===== config.mk =====
export PLATFORM = ihp-sg13g2
export DESIGN_NAME = qspi_fetch_buffer
export DESIGN_NICKNAME = d
export VERILOG_FILES = /design/src/rtl/qspi_fetch_buffer_pkg.sv /design/src/rtl/qspi_fetch_buffer_fifo.sv /design/src/rtl/qspi_fetch_buffer.sv
export SDC_FILE = /design/constraint.sdc
export NUM_CORES = 1
export LEC_CHECK = 0
export BUFFER_PORTS_ARGS = -buffer_cell sg13g2_buf_2
export CORE_ASPECT_RATIO = 1.2
export CORE_MARGIN = 24
export CORE_UTILIZATION = 45
export CTS_CLUSTER_DIAMETER = 150
export DETAILED_ROUTE_END_ITERATION = 16
export GPL_TIMING_DRIVEN = 0
export PLACE_DENSITY_LB_ADDON = 0.1
export SYNTH_ARGS = -nofsm -noshare
export SYNTH_HDL_FRONTEND = slang
export SYNTH_HIERARCHICAL = 1
export SYNTH_SLANG_ARGS = --single-unit

===== constraint.sdc =====
create_clock -name clk -period 3.15 [get_ports clk]
set_input_delay 0.63 -clock clk [delete_from_list [all_inputs] [get_ports clk]]
set_output_delay 0.63 -clock clk [all_outputs]
set_load 0.05 [all_outputs]

===== src/rtl/qspi_fetch_buffer_pkg.sv =====
// Shared definitions for the QSPI instruction prefetch buffer.
package qspi_fetch_buffer_pkg;

  localparam int HALFWORD_BITS = 16;

  // Fetch FSM encoding
  localparam logic [1:0] ST_IDLE   = 2'd0;
  localparam logic [1:0] ST_STOP   = 2'd1;
  localparam logic [1:0] ST_START  = 2'd2;
  localparam logic [1:0] ST_STREAM = 2'd3;

  // Flash words arrive big-endian; the CPU wants little-endian halfwords.
  function automatic logic [HALFWORD_BITS-1:0] bswap16(input logic [HALFWORD_BITS-1:0] w);
    return {w[7:0], w[15:8]};
  endfunction

endpackage


===== src/rtl/qspi_fetch_buffer_fifo.sv =====
// Synchronous halfword FIFO with flush; count is registered so the
// head becomes visible one cycle after the push edge.
module prefetch_fifo
  import qspi_fetch_buffer_pkg::*;
#(
  parameter int DEPTH = 4,
  parameter int W     = HALFWORD_BITS,
  parameter int CW    = $clog2(DEPTH + 1)
) (
  input  logic          clk,
  input  logic          rstn,
  input  logic          flush_i,
  input  logic          push_i,
  input  logic [W-1:0]  wdata_i,
  input  logic          pop_i,
  output logic [W-1:0]  rdata_o,
  output logic [CW-1:0] count_o
);

  localparam int PW = (DEPTH > 1) ? $clog2(DEPTH) : 1;

  logic [W-1:0]  mem_q [DEPTH];
  logic [PW-1:0] wptr_q, rptr_q;
  logic [CW-1:0] count_q;
  logic          do_pop;

  assign do_pop  = pop_i && (count_q != '0);
  assign rdata_o = mem_q[rptr_q];
  assign count_o = count_q;

  // Storage array; contents are don't-care until counted valid
  always_ff @(posedge clk)
    if (push_i && !flush_i) mem_q[wptr_q] <= wdata_i;

  // Pointers and occupancy; pointers wrap modulo DEPTH (not necessarily a power of two)
  always_ff @(posedge clk)
    if (!rstn || flush_i) begin
      wptr_q  <= '0;
      rptr_q  <= '0;
      count_q <= '0;
    end else begin
      if (push_i) wptr_q <= (wptr_q == PW'(DEPTH - 1)) ? '0 : wptr_q + 1'b1;
      if (do_pop) rptr_q <= (rptr_q == PW'(DEPTH - 1)) ? '0 : rptr_q + 1'b1;
      if (push_i && !do_pop)      count_q <= count_q + 1'b1;
      else if (!push_i && do_pop) count_q <= count_q - 1'b1;
    end

endmodule


===== src/rtl/qspi_fetch_buffer.sv =====
// Instruction prefetch buffer: restarts the flash read on a redirect,
// streams halfwords into a small FIFO and throttles the controller.
module qspi_fetch_buffer
  import qspi_fetch_buffer_pkg::*;
#(
  parameter int DEPTH     = 4,
  parameter int ADDR_BITS = 24
) (
  input  logic                     clk,
  input  logic                     rstn,
  input  logic                     fetch_restart,
  input  logic [ADDR_BITS-1:0]     fetch_addr,
  output logic [HALFWORD_BITS-1:0] instr_data,
  output logic [ADDR_BITS-1:0]     instr_addr,
  output logic                     instr_valid,
  input  logic                     instr_pop,
  output logic [ADDR_BITS-1:0]     flash_addr,
  output logic                     flash_start_read,
  output logic                     flash_stall_read,
  output logic                     flash_stop_read,
  input  logic [HALFWORD_BITS-1:0] flash_data,
  input  logic                     flash_data_ready,
  input  logic                     flash_busy
);

  localparam int CW = $clog2(DEPTH + 1);

  logic [1:0]           state_q, state_d;
  logic                 stop_q, start_q, taken_q;
  logic [ADDR_BITS-1:0] flash_addr_q, head_addr_q, fetch_ptr_q;
  logic [ADDR_BITS-1:0] restart_addr;
  logic [CW-1:0]        fifo_count;
  logic                 push, pop;

  assign restart_addr = fetch_addr & ~ADDR_BITS'(1);

  // A restart in the same cycle discards both push and pop.
  assign push = (state_q == ST_STREAM) && flash_data_ready && !taken_q && !fetch_restart;
  assign pop  = instr_pop && instr_valid && !fetch_restart;

  assign instr_valid      = (fifo_count != '0);
  assign instr_addr       = head_addr_q;
  assign flash_addr       = flash_addr_q;
  assign flash_start_read = start_q;
  assign flash_stop_read  = stop_q;
  // One word may still be in flight when stall rises, hence DEPTH-1.
  assign flash_stall_read = (state_q == ST_STREAM) && (fifo_count >= CW'(DEPTH - 1));

  prefetch_fifo #(.DEPTH(DEPTH), .W(HALFWORD_BITS), .CW(CW)) u_fifo (
    .clk     (clk),
    .rstn    (rstn),
    .flush_i (fetch_restart),
    .push_i  (push),
    .wdata_i (bswap16(flash_data)),
    .pop_i   (pop),
    .rdata_o (instr_data),
    .count_o (fifo_count)
  );

  // Next-state: any restart aborts to STOP, then START, then STREAM
  always_comb begin
    state_d = state_q;
    if (fetch_restart) state_d = ST_STOP;
    else begin
      case (state_q)
        ST_STOP:  state_d = ST_START;
        ST_START: state_d = ST_STREAM;
        default:  state_d = state_q;
      endcase
    end
  end

  // FSM, controller pulses, address tracking and held-word guard
  always_ff @(posedge clk)
    if (!rstn) begin
      state_q      <= ST_IDLE;
      stop_q       <= 1'b0;
      start_q      <= 1'b0;
      taken_q      <= 1'b0;
      flash_addr_q <= '0;
      head_addr_q  <= '0;
      fetch_ptr_q  <= '0;
    end else begin
      state_q <= state_d;
      stop_q  <= fetch_restart;
      start_q <= (state_q == ST_STOP) && !fetch_restart;
      if ((state_q == ST_STOP) && !fetch_restart) flash_addr_q <= fetch_ptr_q;
      if (fetch_restart) begin
        head_addr_q <= restart_addr;
        fetch_ptr_q <= restart_addr;
      end else if (pop) begin
        head_addr_q <= head_addr_q + ADDR_BITS'(2);
      end
      // A stalled controller holds ready high on the same word; push it once.
      if (push)                   taken_q <= 1'b1;
      else if (!flash_data_ready) taken_q <= 1'b0;
    end

  // Flow-control sanity: never push into a full FIFO, only accept words from a busy controller
  always_ff @(posedge clk)
    if (rstn && push) begin
      assert (fifo_count != CW'(DEPTH));
      assert (flash_busy);
    end

endmodule

======== Yosys cells after proc, flatten, opt, wreduce, memory -nomap -nowiden ========
Memory sizes are Yosys's and may differ from the RTL's. A register that Yosys moved wholly into a read port is not among the register bits.
Index checks and enable logic that the tools add are counted.
storage, ports and cells
  word-level logic and storage cells ...... 63
  input port bits ......................... 46
  bits in writable memories ............... 64
  memories kept ........................... 1
  output and inout bits ................... 68
  bits in registers ....................... 82
operators by class
  mux-type cells .......................... 14
  reductions and logical operators ........ 23
  order comparisons ....................... 1
  bitwise operators ....................... 1
  $add $sub $neg .......................... 5
  eq/ne operators ......................... 6
memory list
  name          words  bits a word  rd ports  clocked after memory_dff  wr ports  line                          RTL
  u_fifo.mem_q  4      16           1         1                         1         qspi_fetch_buffer_fifo.sv:22  logic [W-1:0] mem_q [DEPTH];
operator list
  kind                                                                   number
  24-bit 2-to-1 mux                                                      2
  24-bit by 2-bit adder with 24-bit output, second input constant        1
  1-bit logical AND                                                      11
  2-bit == test, second input constant                                   4
  2-bit 2-to-1 mux                                                       4
  3-bit 2-to-1 mux                                                       2
  2-bit nonzero test                                                     3
  3-bit nonzero test                                                     2
  1-bit zero test                                                        5
  1-bit 2-to-1 mux                                                       5
  2-bit by 1-bit adder with 2-bit output, second input constant          2
  2-bit one-hot mux with 2 select lines                                  1
  3-bit by 1-bit adder with 3-bit output, second input constant          1
  3-bit by 2-bit >= comparator with 1-bit output, second input constant  1
  3-bit by 1-bit subtractor with 3-bit output, second input constant     1
  2-bit by 1-bit == test with 1-bit output, second input constant        1
  2-bit by 1-bit != test with 1-bit output, second input constant        1
  2-bit OR reduction                                                     1
  1-bit logical OR                                                       1
  1-bit NOT                                                              1

======== Longest topological paths before layout ========
Gate-level depths: netlist (run 1).
  depth after elaboration ................. 8
  mapped depth ............................ 9
  depth with buffers taken out ............ 7

======== Modules after synthesis ========
The synthesis (run 1) kept the hierarchy.
by module, submodules not included
  module             times used  area an instance (µm²)  cells each  seq. area each (µm²)
  qspi_fetch_buffer  1           6617.1                  410         3625.2
  prefetch_fifo      1           6040.1                  207         3576.2

======== Worst setup path after synthesis (run 1) ========
No wires, ideal clock.
  path type ............................... input port to flip-flop
  start point ............................. input port fetch_restart
  end point ............................... memory u_fifo/mem_q[3][10] (netlist name)
  data required time ...................... 3028 ps
  path buffers ............................ 5
  arrival time ............................ 2159 ps
  setup time .............................. 122 ps
  stages .................................. 9
  setup slack ............................. 869 ps
  cells stage by stage .................... buf_1 -> buf_1 -> buf_1 -> nor4_1 -> buf_16 -> nand2b_2 -> nor3_2 -> buf_8 -> mux2_1
on the way
  longest elaborated chain between the ends .. 5
ends and longest elaborated chain
  what                                    line                          RTL
  start: declaration                      qspi_fetch_buffer.sv:11       input logic fetch_restart,
  1-bit zero test                         qspi_fetch_buffer.sv:38       assign push = (state_q == ST_STREAM) && flash_data_ready && !taken_q && !fetch_restart;
  1-bit logical AND                       qspi_fetch_buffer.sv:38
  net push                                qspi_fetch_buffer.sv:33       logic push, pop;
  1-bit logical AND                       qspi_fetch_buffer_fifo.sv:33  if (push_i && !flush_i) mem_q[wptr_q] <= wdata_i;
  1-bit 2-to-1 mux                        qspi_fetch_buffer_fifo.sv:33
  1-bit 2-to-1 mux (not written as such)  qspi_fetch_buffer_fifo.sv:33
  end: declaration                        qspi_fetch_buffer_fifo.sv:22
The timed path passes the listed nets, and every way through them passes these cells.

======== Worst setup path in the final report (run 1) ========
  start point ............................. input port fetch_restart
  end point ............................... memory u_fifo/mem_q[3][14] (netlist name)
The elaborated chain is that of the path after synthesis.

==> results of run 1 <==
## repair_timing
item	4_1_cts	5_1_grt
gates cloned	0	0
gates resized for setup	0	1
pin swaps	4	0
setup buffers	4	0
setup endpoints to repair	32	32
## path summary, 6_finish.rpt
kind                                                 endpoint  cells past startpoint
worst min-delay path              flash_addr[13]$_SDFFE_PN0P_                      2
worst max register to register  u_fifo/mem_q[3][14]$_DFFE_PP_                     10
worst max-delay path            u_fifo/mem_q[3][14]$_DFFE_PP_                     15
worst min register to register    flash_addr[13]$_SDFFE_PN0P_                      2
## where the power goes
part	total (mW)	internal, mW	switching (mW)
clock network	2.16	1.52	0.646
registers	2.65	2.62	0.0323
logic	0.298	0.103	0.195
## metrics by stage
stage	TNS, ns	total power, mW	setup slack, ns
finish	0	5.113	0.2068
CTS	0	5.138	0.05659
global route	0	5.261	0.05068
detailed placement	-20.99	2.968	-0.5750
floorplan	0	2.855	0.8689
global placement	0	2.950	0.3248
## routing by layer
layer | track usage [%] | up-vias | share of wire [%]
Metal5 | 0 | - | 0.018
Metal4 | 0.05583 | 2 | 1.8
Metal3 | 11.48 | 89 | 41
Metal2 | 21.23 | 2515 | 57
Metal1 | - | 2886 | -
## worst max-delay path, delay by kind of cell
family,cells,cell delay (ns)
buffers and inverters,11,1.70
AND/OR/NAND/NOR,3,0.62
multiplexers,1,0.23
## registers in the layout, indices dropped and copies added (netlist names), named ones only
name	cells
u_fifo/mem_q	64
fetch_ptr_q	23
flash_addr	23
instr_addr	23
u_fifo/count_o	3
state_q	2
u_fifo/rptr_q	2
u_fifo/wptr_q	2
flash_start_read	1
flash_stop_read	1
taken_q	1
## placed cells by master, fill, tap and decap left out, types with 17 or more instances in the layout
master / netlist / final
nand3_1: 37 / 37
buf_2: 4 / 113
a21oi_1: 71 / 71
mux2_2: 24 / 24
dfrbpq_1: 147 / 147
inv_1: 13 / 26
mux2_1: 43 / 43
o21ai_1: 20 / 20
nor3_1: 19 / 19
buf_8: 4 / 37
buf_1: 33 / 74
buf_16: 1 / 17
tiehi: 2 / 147
nand2_1: 81 / 81
nor2_1: 17 / 17
## layout make-up
cell class,instances,share of cell area [%]
Buffer,42,2.505
Clock buffer,49,9.067
Clock inverter,13,0.4266
Inverter,13,0.4266
Multi-Input combinational cell,412,29.89
Sequential cell,147,43.41
Tie cell,149,6.519
Timing Repair Buffer,150,7.755
## cells by family (layout without fill, tap and decap cells)
family	Yosys count	after routing	synth area share, %
xor gates and xnor gates	12	12	1.376
other	3	149	0.1720
and+or+nand+nor	221	221	15.91
buffers and inverters	55	267	3.842
DFF	147	147	56.90
muxes	83	83	14.76
AOI/OAI and AO/OA	96	96	7.038
==> results.py, run 1 <==
metrics = {
    "global_routing": {
        "antenna_found_initial": 0,
        "grt.total_usage_pct": 7.957,
        "overflow": 0,
        "grt_pass1_wl_um": 41730,
        "grt_max_degree": 17,
        "grt_pass1_vias": 5866,
    },
    "yosys": {
        "yosysMostFrequentCell": "dfrbpq_1",
        "synth_seq_cells": 147,
        "yosysUniqueCellTypes": 34,
        "ys_warn_count": 4,
        "avgSynthCellArea_um2": 20.51,
        "ys.flop_type": "dfrbpq_1",
        "synthCells": 617,
        "synth_top_area_share_pct": 56.90,
        "ys_top_cells_by_count": "dfrbpq_1 (147), nand2_1 (81), a21oi_1 (71)",
        "syn_area_um2": 12660,
        "synth_top_cell_by_area": "dfrbpq_1",
        "yosys-top-cells-area": "dfrbpq_1 (57%), mux2_1 (6.2%), a21oi_1 (5.1%)",
        "yosysSeqAreaShare_pct": 56.90,
    },
    "detailed_routing": {
        "post_drt_wl_per_cell_um": 28.10,
        "wl_um": 27400,
        "drc": 0,
        "wl_metal4_um": 481,
        "via_per_inst": 5.633,
        "vias": 5492,
        "wirelength_metal2_um": 15660,
        "drtIter0Drc": 232,
        "dr.pass1.iters": 4,
        "ant_nets": 0,
        "wl_metal3_um": 11250,
    },
    "sta": {
        "finClkSkew_ns": 0.003887,
        "whs_ns": 0.2953,
        "setup_viol": 0,
        "tightest_slew_ns": 0.4554,
        "hold_viol": 0,
        "relSlewSlack_pct": 81.84,
        "post-route-min-period_ns": 2.943,
        "min_period_over_period_pct": 93.43,
        "rsz0062_at_grt": "false",
        "slew_viol_final": 0,
        "max_freq_mhz": 339.8,
        "drv_fanout": 1,
    },
    "layout": {
        "fin_nets": 1010,
        "diodes": 0,
        "seq_area_um2": 7201,
        "multi_input_area_um2": 4959,
        "drive_gt1_share_pct": 20.72,
        "stdcell_count": 975,
        "fin_area_um2": 16590,
        "final_core_util_pct": 61.17,
        "synthToLayoutAreaGrowth_pct": 31.06,
        "fillerInstances": 1359,
    },
    "clock_tree": {
        "cts_made_buffers": 49,
        "cts_htree_levels": 5,
        "cts_sinks": 147,
        "path_clk_slew_ns": 0.03,
        "postCtsHoldBufs": 0,
        "root_buffer": "buf_8",
        "clock_latency_ns": 0.37,
        "clockBufferDepth": 3,
        "cts_tree": "built",
    },
    "critical_path": {
        "path_cells": "buf_2 > buf_1 > buf_1 > buf_1 > buf_1 > buf_1 > buf_1 > nor4_2 > buf_16 > buf_1 > nand2b_2 > nor3_2 > buf_8 > buf_1 > mux2_1",
        "cp_common_cell": "buf_1",
        "start_kind": "primary input",
        "worstSetupPathType": "primary input to register",
        "end_kind": "register",
        "reg2reg_setup_slack_ns": 0.99,
        "cpMaxStageDelayCell": "nor4_2",
        "critPathRequiredTime_ns": 3.40,
        "critPathMaxFanout": 8,
        "crit_path_max_incr_delay_ns": 0.27,
        "r2r-start": "state_q[0]$_SDFFE_PN0P_",
        "cp-startpoint": "fetch_restart",
        "arrival_ns": 3.19,
    },
    "placed_design": {
        "io_buffers": 109,
        "dp_hpwl_um": 21610,
        "gp_congestion": 0.5400,
        "placed_cells": 909,
        "dpl-instance-area_um2": 14970,
    },
    "floorplanning": {
        "row_count": 47,
        "start_util_pct": 46.67,
        "taps": 0,
        "die_y_um": 231.7,
        "fp.dieW_um": 201.1,
        "io_pins": 114,
        "die_area_um2": 46600,
        "core_area_um2": 27120,
    },
    "pwr": {
        "p_leak_nw": 766.9,
        "power.density_nw_per_um2": 308.2,
        "ir_drop_mv": 3.649,
    },
    "hold_path": {
        "worstHoldStart": "flash_addr[13]$_SDFFE_PN0P_",
        "min_path_type": "register to register",
    },
    "outcome": {
        "failed_checks": "max-fanout violations",
        "status": "complete, but fails checks",
    },
    "flow_run": {
        "maxCapViolCount": 0,
    },
}
(Power assumes the default switching activity.)
==> run 2, diff against run 1 <==
Settings changed: CORE_UTILIZATION 45 to 50, HOLD_SLACK_MARGIN set to 0.03.
==> results.py, run 2 (synthesis results as in run 1) <==
metrics = {
    "pwr": {
        "pwr-share-comb_pct": 5.7,
        "power_switching_mw": 0.8953,
        "sw_frac_of_total_pct": 17.43,
        "p_leak_nw": 614.2,
        "seqPwrFrac_pct": 51.7,
        "p_clk_share_pct": 42.6,
        "ir_drop_mv": 6.607,
        "p_int_mw": 4.240,
        "power.density_nw_per_um2": 309.6,
    },
    "layout": {
        "synthToLayoutAreaGrowth_pct": 31.06,
        "stdcell_count": 975,
        "fin_nets": 1010,
        "multi_input_area_um2": 4959,
        "largest_reg_flops": 64,
        "fillerInstances": 1172,
        "final_cell_mix": "dfrbpq_1 (147), tiehi (147), buf_2 (113)",
        "seq_area_um2": 7201,
        "diodes": 0,
        "drive_gt1_share_pct": 20.72,
        "top_register": "u_fifo/mem_q",
    },
    "clock_tree": {
        "cts_tree": "built",
        "path_clk_slew_ns": 0.02,
        "cts_made_buffers": 49,
        "root_buffer": "buf_8",
        "cts_sinks": 147,
        "postCtsHoldBufs": 0,
        "clockBufferDepth": 3,
        "clock_latency_ns": 0.37,
        "cts_htree_levels": 5,
    },
    "outcome": {
        "failed_checks": "max-fanout violations",
        "status": "complete, but fails checks",
    },
    "floorplanning": {
        "io_pins": 114,
        "die_y_um": 222.3,
        "fp.dieW_um": 193.2,
        "core_area_um2": 24660,
        "row_count": 45,
        "die_area_um2": 42960,
        "start_util_pct": 51.33,
        "taps": 0,
    },
    "global_routing": {
        "metal3_usage_pct": 12.76,
        "grt_busiest_layer": "Metal2",
        "grt_use_metal4_pct": 0.08345,
        "grt_pass1_vias": 5949,
        "use_metal2_pct": 22.39,
        "grt_pass1_wl_um": 41350,
        "grt.total_usage_pct": 8.542,
        "overflow": 0,
        "antenna_found_initial": 0,
        "grt_max_degree": 17,
    },
    "sta": {
        "finClkSkew_ns": 0.009092,
        "post-route-min-period_ns": 2.865,
        "min_period_over_period_pct": 90.96,
        "rsz0062_at_grt": "false",
        "drv_fanout": 1,
        "setup_tns_ns": 0,
        "tightest_slew_ns": 0.4511,
        "relSlewSlack_pct": 82.01,
        "hold_viol": 0,
        "setup_viol": 0,
        "slew_viol_final": 0,
        "whs_ns": 0.2992,
        "max_freq_mhz": 349.0,
    },
    "placed_design": {
        "gp_congestion": 0.5290,
        "dp_hpwl_um": 21020,
        "placed_cells": 909,
        "io_buffers": 109,
    },
    "critical_path": {
        "cp_common_cell": "buf_1",
        "cpMaxStageDelayCell": "buf_1",
        "path_cells": "buf_2 > buf_1 > buf_1 > buf_1 > buf_1 > buf_1 > buf_1 > nor4_2 > buf_16 > buf_1 > nand2b_2 > nor3_2 > buf_8 > buf_1 > mux2_1",
        "worstSetupPathType": "primary input to register",
        "critical_path_buf_inv_count": 11,
        "crit_family": "buffers and inverters",
        "critPathRequiredTime_ns": 3.40,
        "critPathMaxFanout": 8,
        "start_kind": "primary input",
        "crit_path_max_incr_delay_ns": 0.27,
        "end_kind": "register",
        "arrival_ns": 3.11,
    },
    "detailed_routing": {
        "drc": 0,
        "ant_nets": 0,
        "wl_um": 26720,
        "post_drt_wl_per_cell_um": 27.41,
        "via_per_inst": 5.625,
        "vias": 5484,
        "drtIter0Drc": 247,
        "dr.pass1.iters": 4,
    },
    "flow_run": {
        "maxCapViolCount": 0,
    },
    "hold_path": {
        "min_path_type": "register to register",
    },
}
run 2: cell counts in the layout (fill, tap and decap cells not counted):
No cell type changed its count.
run 2: worst min-delay path, delay by kind of cell, from the launching register on:
family | cells | cell delay, ns
AOI/OAI and AO/OA | 1 | 0.05
DFF | 1 | 0.17
and+or+nand+nor | 1 | 0.04
run 2: cell type report:
| type | count | share of cell area (%) |
|---|---|---|
| flip-flops and latches | 147 | 43.41 |
| repair buffers | 150 | 7.755 |
| multi-input cells | 412 | 29.89 |
| tie cells | 149 | 6.519 |
| inverters | 13 | 0.4266 |
| clock buffers | 49 | 9.067 |
| clock inverters | 13 | 0.4266 |
| plain buffers | 42 | 2.505 |
run 2: path summary, 6_finish.rpt:
| path | from | end | slack (ns) | cells past startpoint |
|---|---|---|---|---|
| setup reg to reg | state_q[0]$_SDFFE_PN0P_ | u_fifo/mem_q[2][7]$_DFFE_PP_ | 1.06 | 10 |
| setup / recovery | fetch_restart | u_fifo/mem_q[2][7]$_DFFE_PP_ | 0.28 | 15 |
| hold reg to reg | flash_addr[5]$_SDFFE_PN0P_ | flash_addr[5]$_SDFFE_PN0P_ | 0.30 | 2 |
| hold / removal | flash_addr[5]$_SDFFE_PN0P_ | flash_addr[5]$_SDFFE_PN0P_ | 0.30 | 2 |
run 2: power groups by stage:
| stage | clock (mW) | combinational (mW) | sequential [mW] |
|---|---|---|---|
| floorplan | 0 | 0.153 | 2.70 |
| global placement | 0 | 0.278 | 2.67 |
| detailed placement | 0 | 0.293 | 2.67 |
| CTS | 2.21 | 0.295 | 2.65 |
| global route | 2.30 | 0.323 | 2.66 |
| finish | 2.19 | 0.295 | 2.65 |
run 2: repair_timing:
action,CTS,global route
pin swaps,1,0
setup buffers,4,0
endpoints found under the setup margin,32,10
resized for setup,0,1
run 2: routing by layer:
metal | vias up | wire [um]
Metal2 | 2503 | 14880
Metal1 | 2878 | -
Metal3 | 99 | 11140
Metal4 | 4 | 665
Metal5 | - | 31
run 2: metrics by stage:
step	area, um2	power, mW	util [%]	setup WS, ns
2_1_floorplan	13720	2.855	-	0.8689
3_3_place_gp	14710	2.948	59.64	0.3372
3_5_place_dp	14970	2.966	60.73	-0.4843
4_1_cts	16580	5.153	67.23	0.1414
5_1_grt	16590	5.277	67.28	0.1269
6_report	16590	5.136	67.28	0.2849
==> run 3, diff against run 2 <==
Settings changed: CTS_BUF_LIST set to sg13g2_buf_4 sg13g2_buf_8.
==> results.py, run 3 (synthesis results as in run 1) <==
metrics = {
    "global_routing": {
        "overflow": 0,
        "grt_max_degree": 17,
        "grt_pass1_vias": 5956,
        "antenna_found_initial": 0,
        "grt.total_usage_pct": 8.515,
        "grt_pass1_wl_um": 41270,
    },
    "clock_tree": {
        "postCtsHoldBufs": 0,
        "clock_latency_ns": 0.30,
        "root_buffer": "buf_8",
        "cts_htree_levels": 5,
        "clockBufferDepth": 3,
        "cts_made_buffers": 49,
        "cts_tree": "built",
        "path_clk_slew_ns": 0.03,
        "cts_sinks": 147,
    },
    "hold_path": {
        "worstHoldStart": "flash_addr[11]$_SDFFE_PN0P_",
        "min_path_type": "register to register",
    },
    "sta": {
        "finClkSkew_ns": 0.006777,
        "whs_ns": 0.2985,
        "setup_tns_ns": 0,
        "min_period_over_period_pct": 93.52,
        "relSlewSlack_pct": 81.92,
        "rsz0062_at_grt": "false",
        "setup_viol": 0,
        "drv_fanout": 1,
        "slew_viol_final": 0,
        "hold_viol": 0,
        "post-route-min-period_ns": 2.946,
        "tightest_slew_ns": 0.4534,
        "max_freq_mhz": 339.4,
    },
    "detailed_routing": {
        "vias": 5464,
        "drc": 0,
        "ant_nets": 0,
        "wl_um": 26620,
        "via_per_inst": 5.604,
        "drtIter0Drc": 262,
        "post_drt_wl_per_cell_um": 27.30,
        "dr.pass1.iters": 4,
    },
    "floorplanning": {
        "die_y_um": 222.3,
        "io_pins": 114,
        "core_area_um2": 24660,
        "die_area_um2": 42960,
        "start_util_pct": 51.33,
        "taps": 0,
        "fp.dieW_um": 193.2,
        "row_count": 45,
    },
    "layout": {
        "largest_reg_flops": 64,
        "final_cell_mix": "dfrbpq_1 (147), tiehi (147), buf_2 (113)",
        "fin_area_um2": 16240,
        "diodes": 0,
        "drive_gt1_share_pct": 20.72,
        "synthToLayoutAreaGrowth_pct": 28.31,
        "top_register": "u_fifo/mem_q",
        "fin_nets": 1010,
    },
    "pwr": {
        "pwr-share-comb_pct": 6.3,
        "p_leak_nw": 624.1,
        "p_clk_share_pct": 37.3,
        "p_int_mw": 3.872,
        "sw_frac_of_total_pct": 17.64,
        "seqPwrFrac_pct": 56.4,
        "power.density_nw_per_um2": 289.6,
        "ir_drop_mv": 4.034,
        "power_switching_mw": 0.8297,
    },
    "placed_design": {
        "dpl-instance-area_um2": 14970,
        "io_buffers": 109,
        "dp_hpwl_um": 21020,
        "gp_congestion": 0.5290,
    },
    "critical_path": {
        "critPathRequiredTime_ns": 3.33,
        "cp-startpoint": "fetch_restart",
        "path_cells": "buf_2 > buf_1 > buf_1 > buf_1 > buf_1 > buf_1 > buf_1 > nor4_2 > buf_16 > buf_1 > nand2b_2 > nor3_2 > buf_8 > buf_1 > mux2_1",
        "crit_path_max_incr_delay_ns": 0.27,
        "end_kind": "register",
        "worstSetupPathType": "primary input to register",
        "arrival_ns": 3.12,
        "start_kind": "primary input",
        "cpMaxStageDelayCell": "buf_1",
        "critPathMaxFanout": 8,
        "cp_common_cell": "buf_1",
        "r2r-start": "state_q[0]$_SDFFE_PN0P_",
    },
    "flow_run": {
        "maxCapViolCount": 0,
    },
    "outcome": {
        "failed_checks": "max-fanout violations",
        "status": "complete, but fails checks",
    },
}
==> run 3: changes by cell type in the layout (fill, tap and decap cells not counted) <==
| cell | previous run | this run |
|---|---|---|
| buf_16 | 17 | 1 |
| buf_8 | 37 | 53 |
==> run 3: power by group through the flow <==
stage	Sequential [mW]	Clock [mW]	Combinational [mW]
after floorplan	2.70	0	0.153
after global placement	2.67	0	0.278
after detailed placement	2.67	0	0.293
after CTS	2.65	1.77	0.294
after global routing	2.66	1.86	0.323
final	2.65	1.75	0.295
==> run 3: path summary, 6_finish.rpt <==
check / end / slack [ns] / cells after the start
max: u_fifo/mem_q[2][14]$_DFFE_PP_ / 0.20 / 15
min: flash_addr[11]$_SDFFE_PN0P_ / 0.30 / 2
max reg2reg: u_fifo/mem_q[2][14]$_DFFE_PP_ / 1.04 / 10
min reg2reg: flash_addr[11]$_SDFFE_PN0P_ / 0.30 / 2
==> run 3: final cells by class <==
type / instances / area (um2)
fillers: 1202 / 8417
clock buffers: 49 / 1156
flip-flops and latches: 147 / 7201
inverters: 13 / 70.76
multi-input cells: 412 / 4959
plain buffers: 42 / 415.5
clock inverters: 13 / 70.76
repair buffers: 150 / 1286
tie cells: 149 / 1081
==> run 3: per-stage QoR <==
stage                     std cells  total power, mW  setup WS (ns)  utilization (%)
after global placement          872            2.948         0.3372            59.64
after CTS                       975            4.721        0.06420            65.82
after global routing            975            4.840        0.05262            65.86
after detailed placement        909            2.966        -0.4843            60.73
final                           975            4.703         0.2040            65.86
after floorplan                 763            2.855         0.8689                -
==> run 3: critical path, delay by kind of cell <==
family / cells / cell delay [ns]
buf+inv: 11 / 1.67
simple gates: 3 / 0.57
mux: 1 / 0.23
==> run 3: metal layers <==
layer   vias up  wire, um  track usage [%]
Metal5        -         0                0
Metal4        0       590          0.08345
Metal3      105     11190            12.51
Metal2     2481     14840            22.59
Metal1     2878         -                -
==> run 3: timing repair <==
item,4_1_cts,5_1_grt
gates resized for setup,0,1
setup buffers,4,0
setup endpoints to repair,32,32
pin swaps,2,0
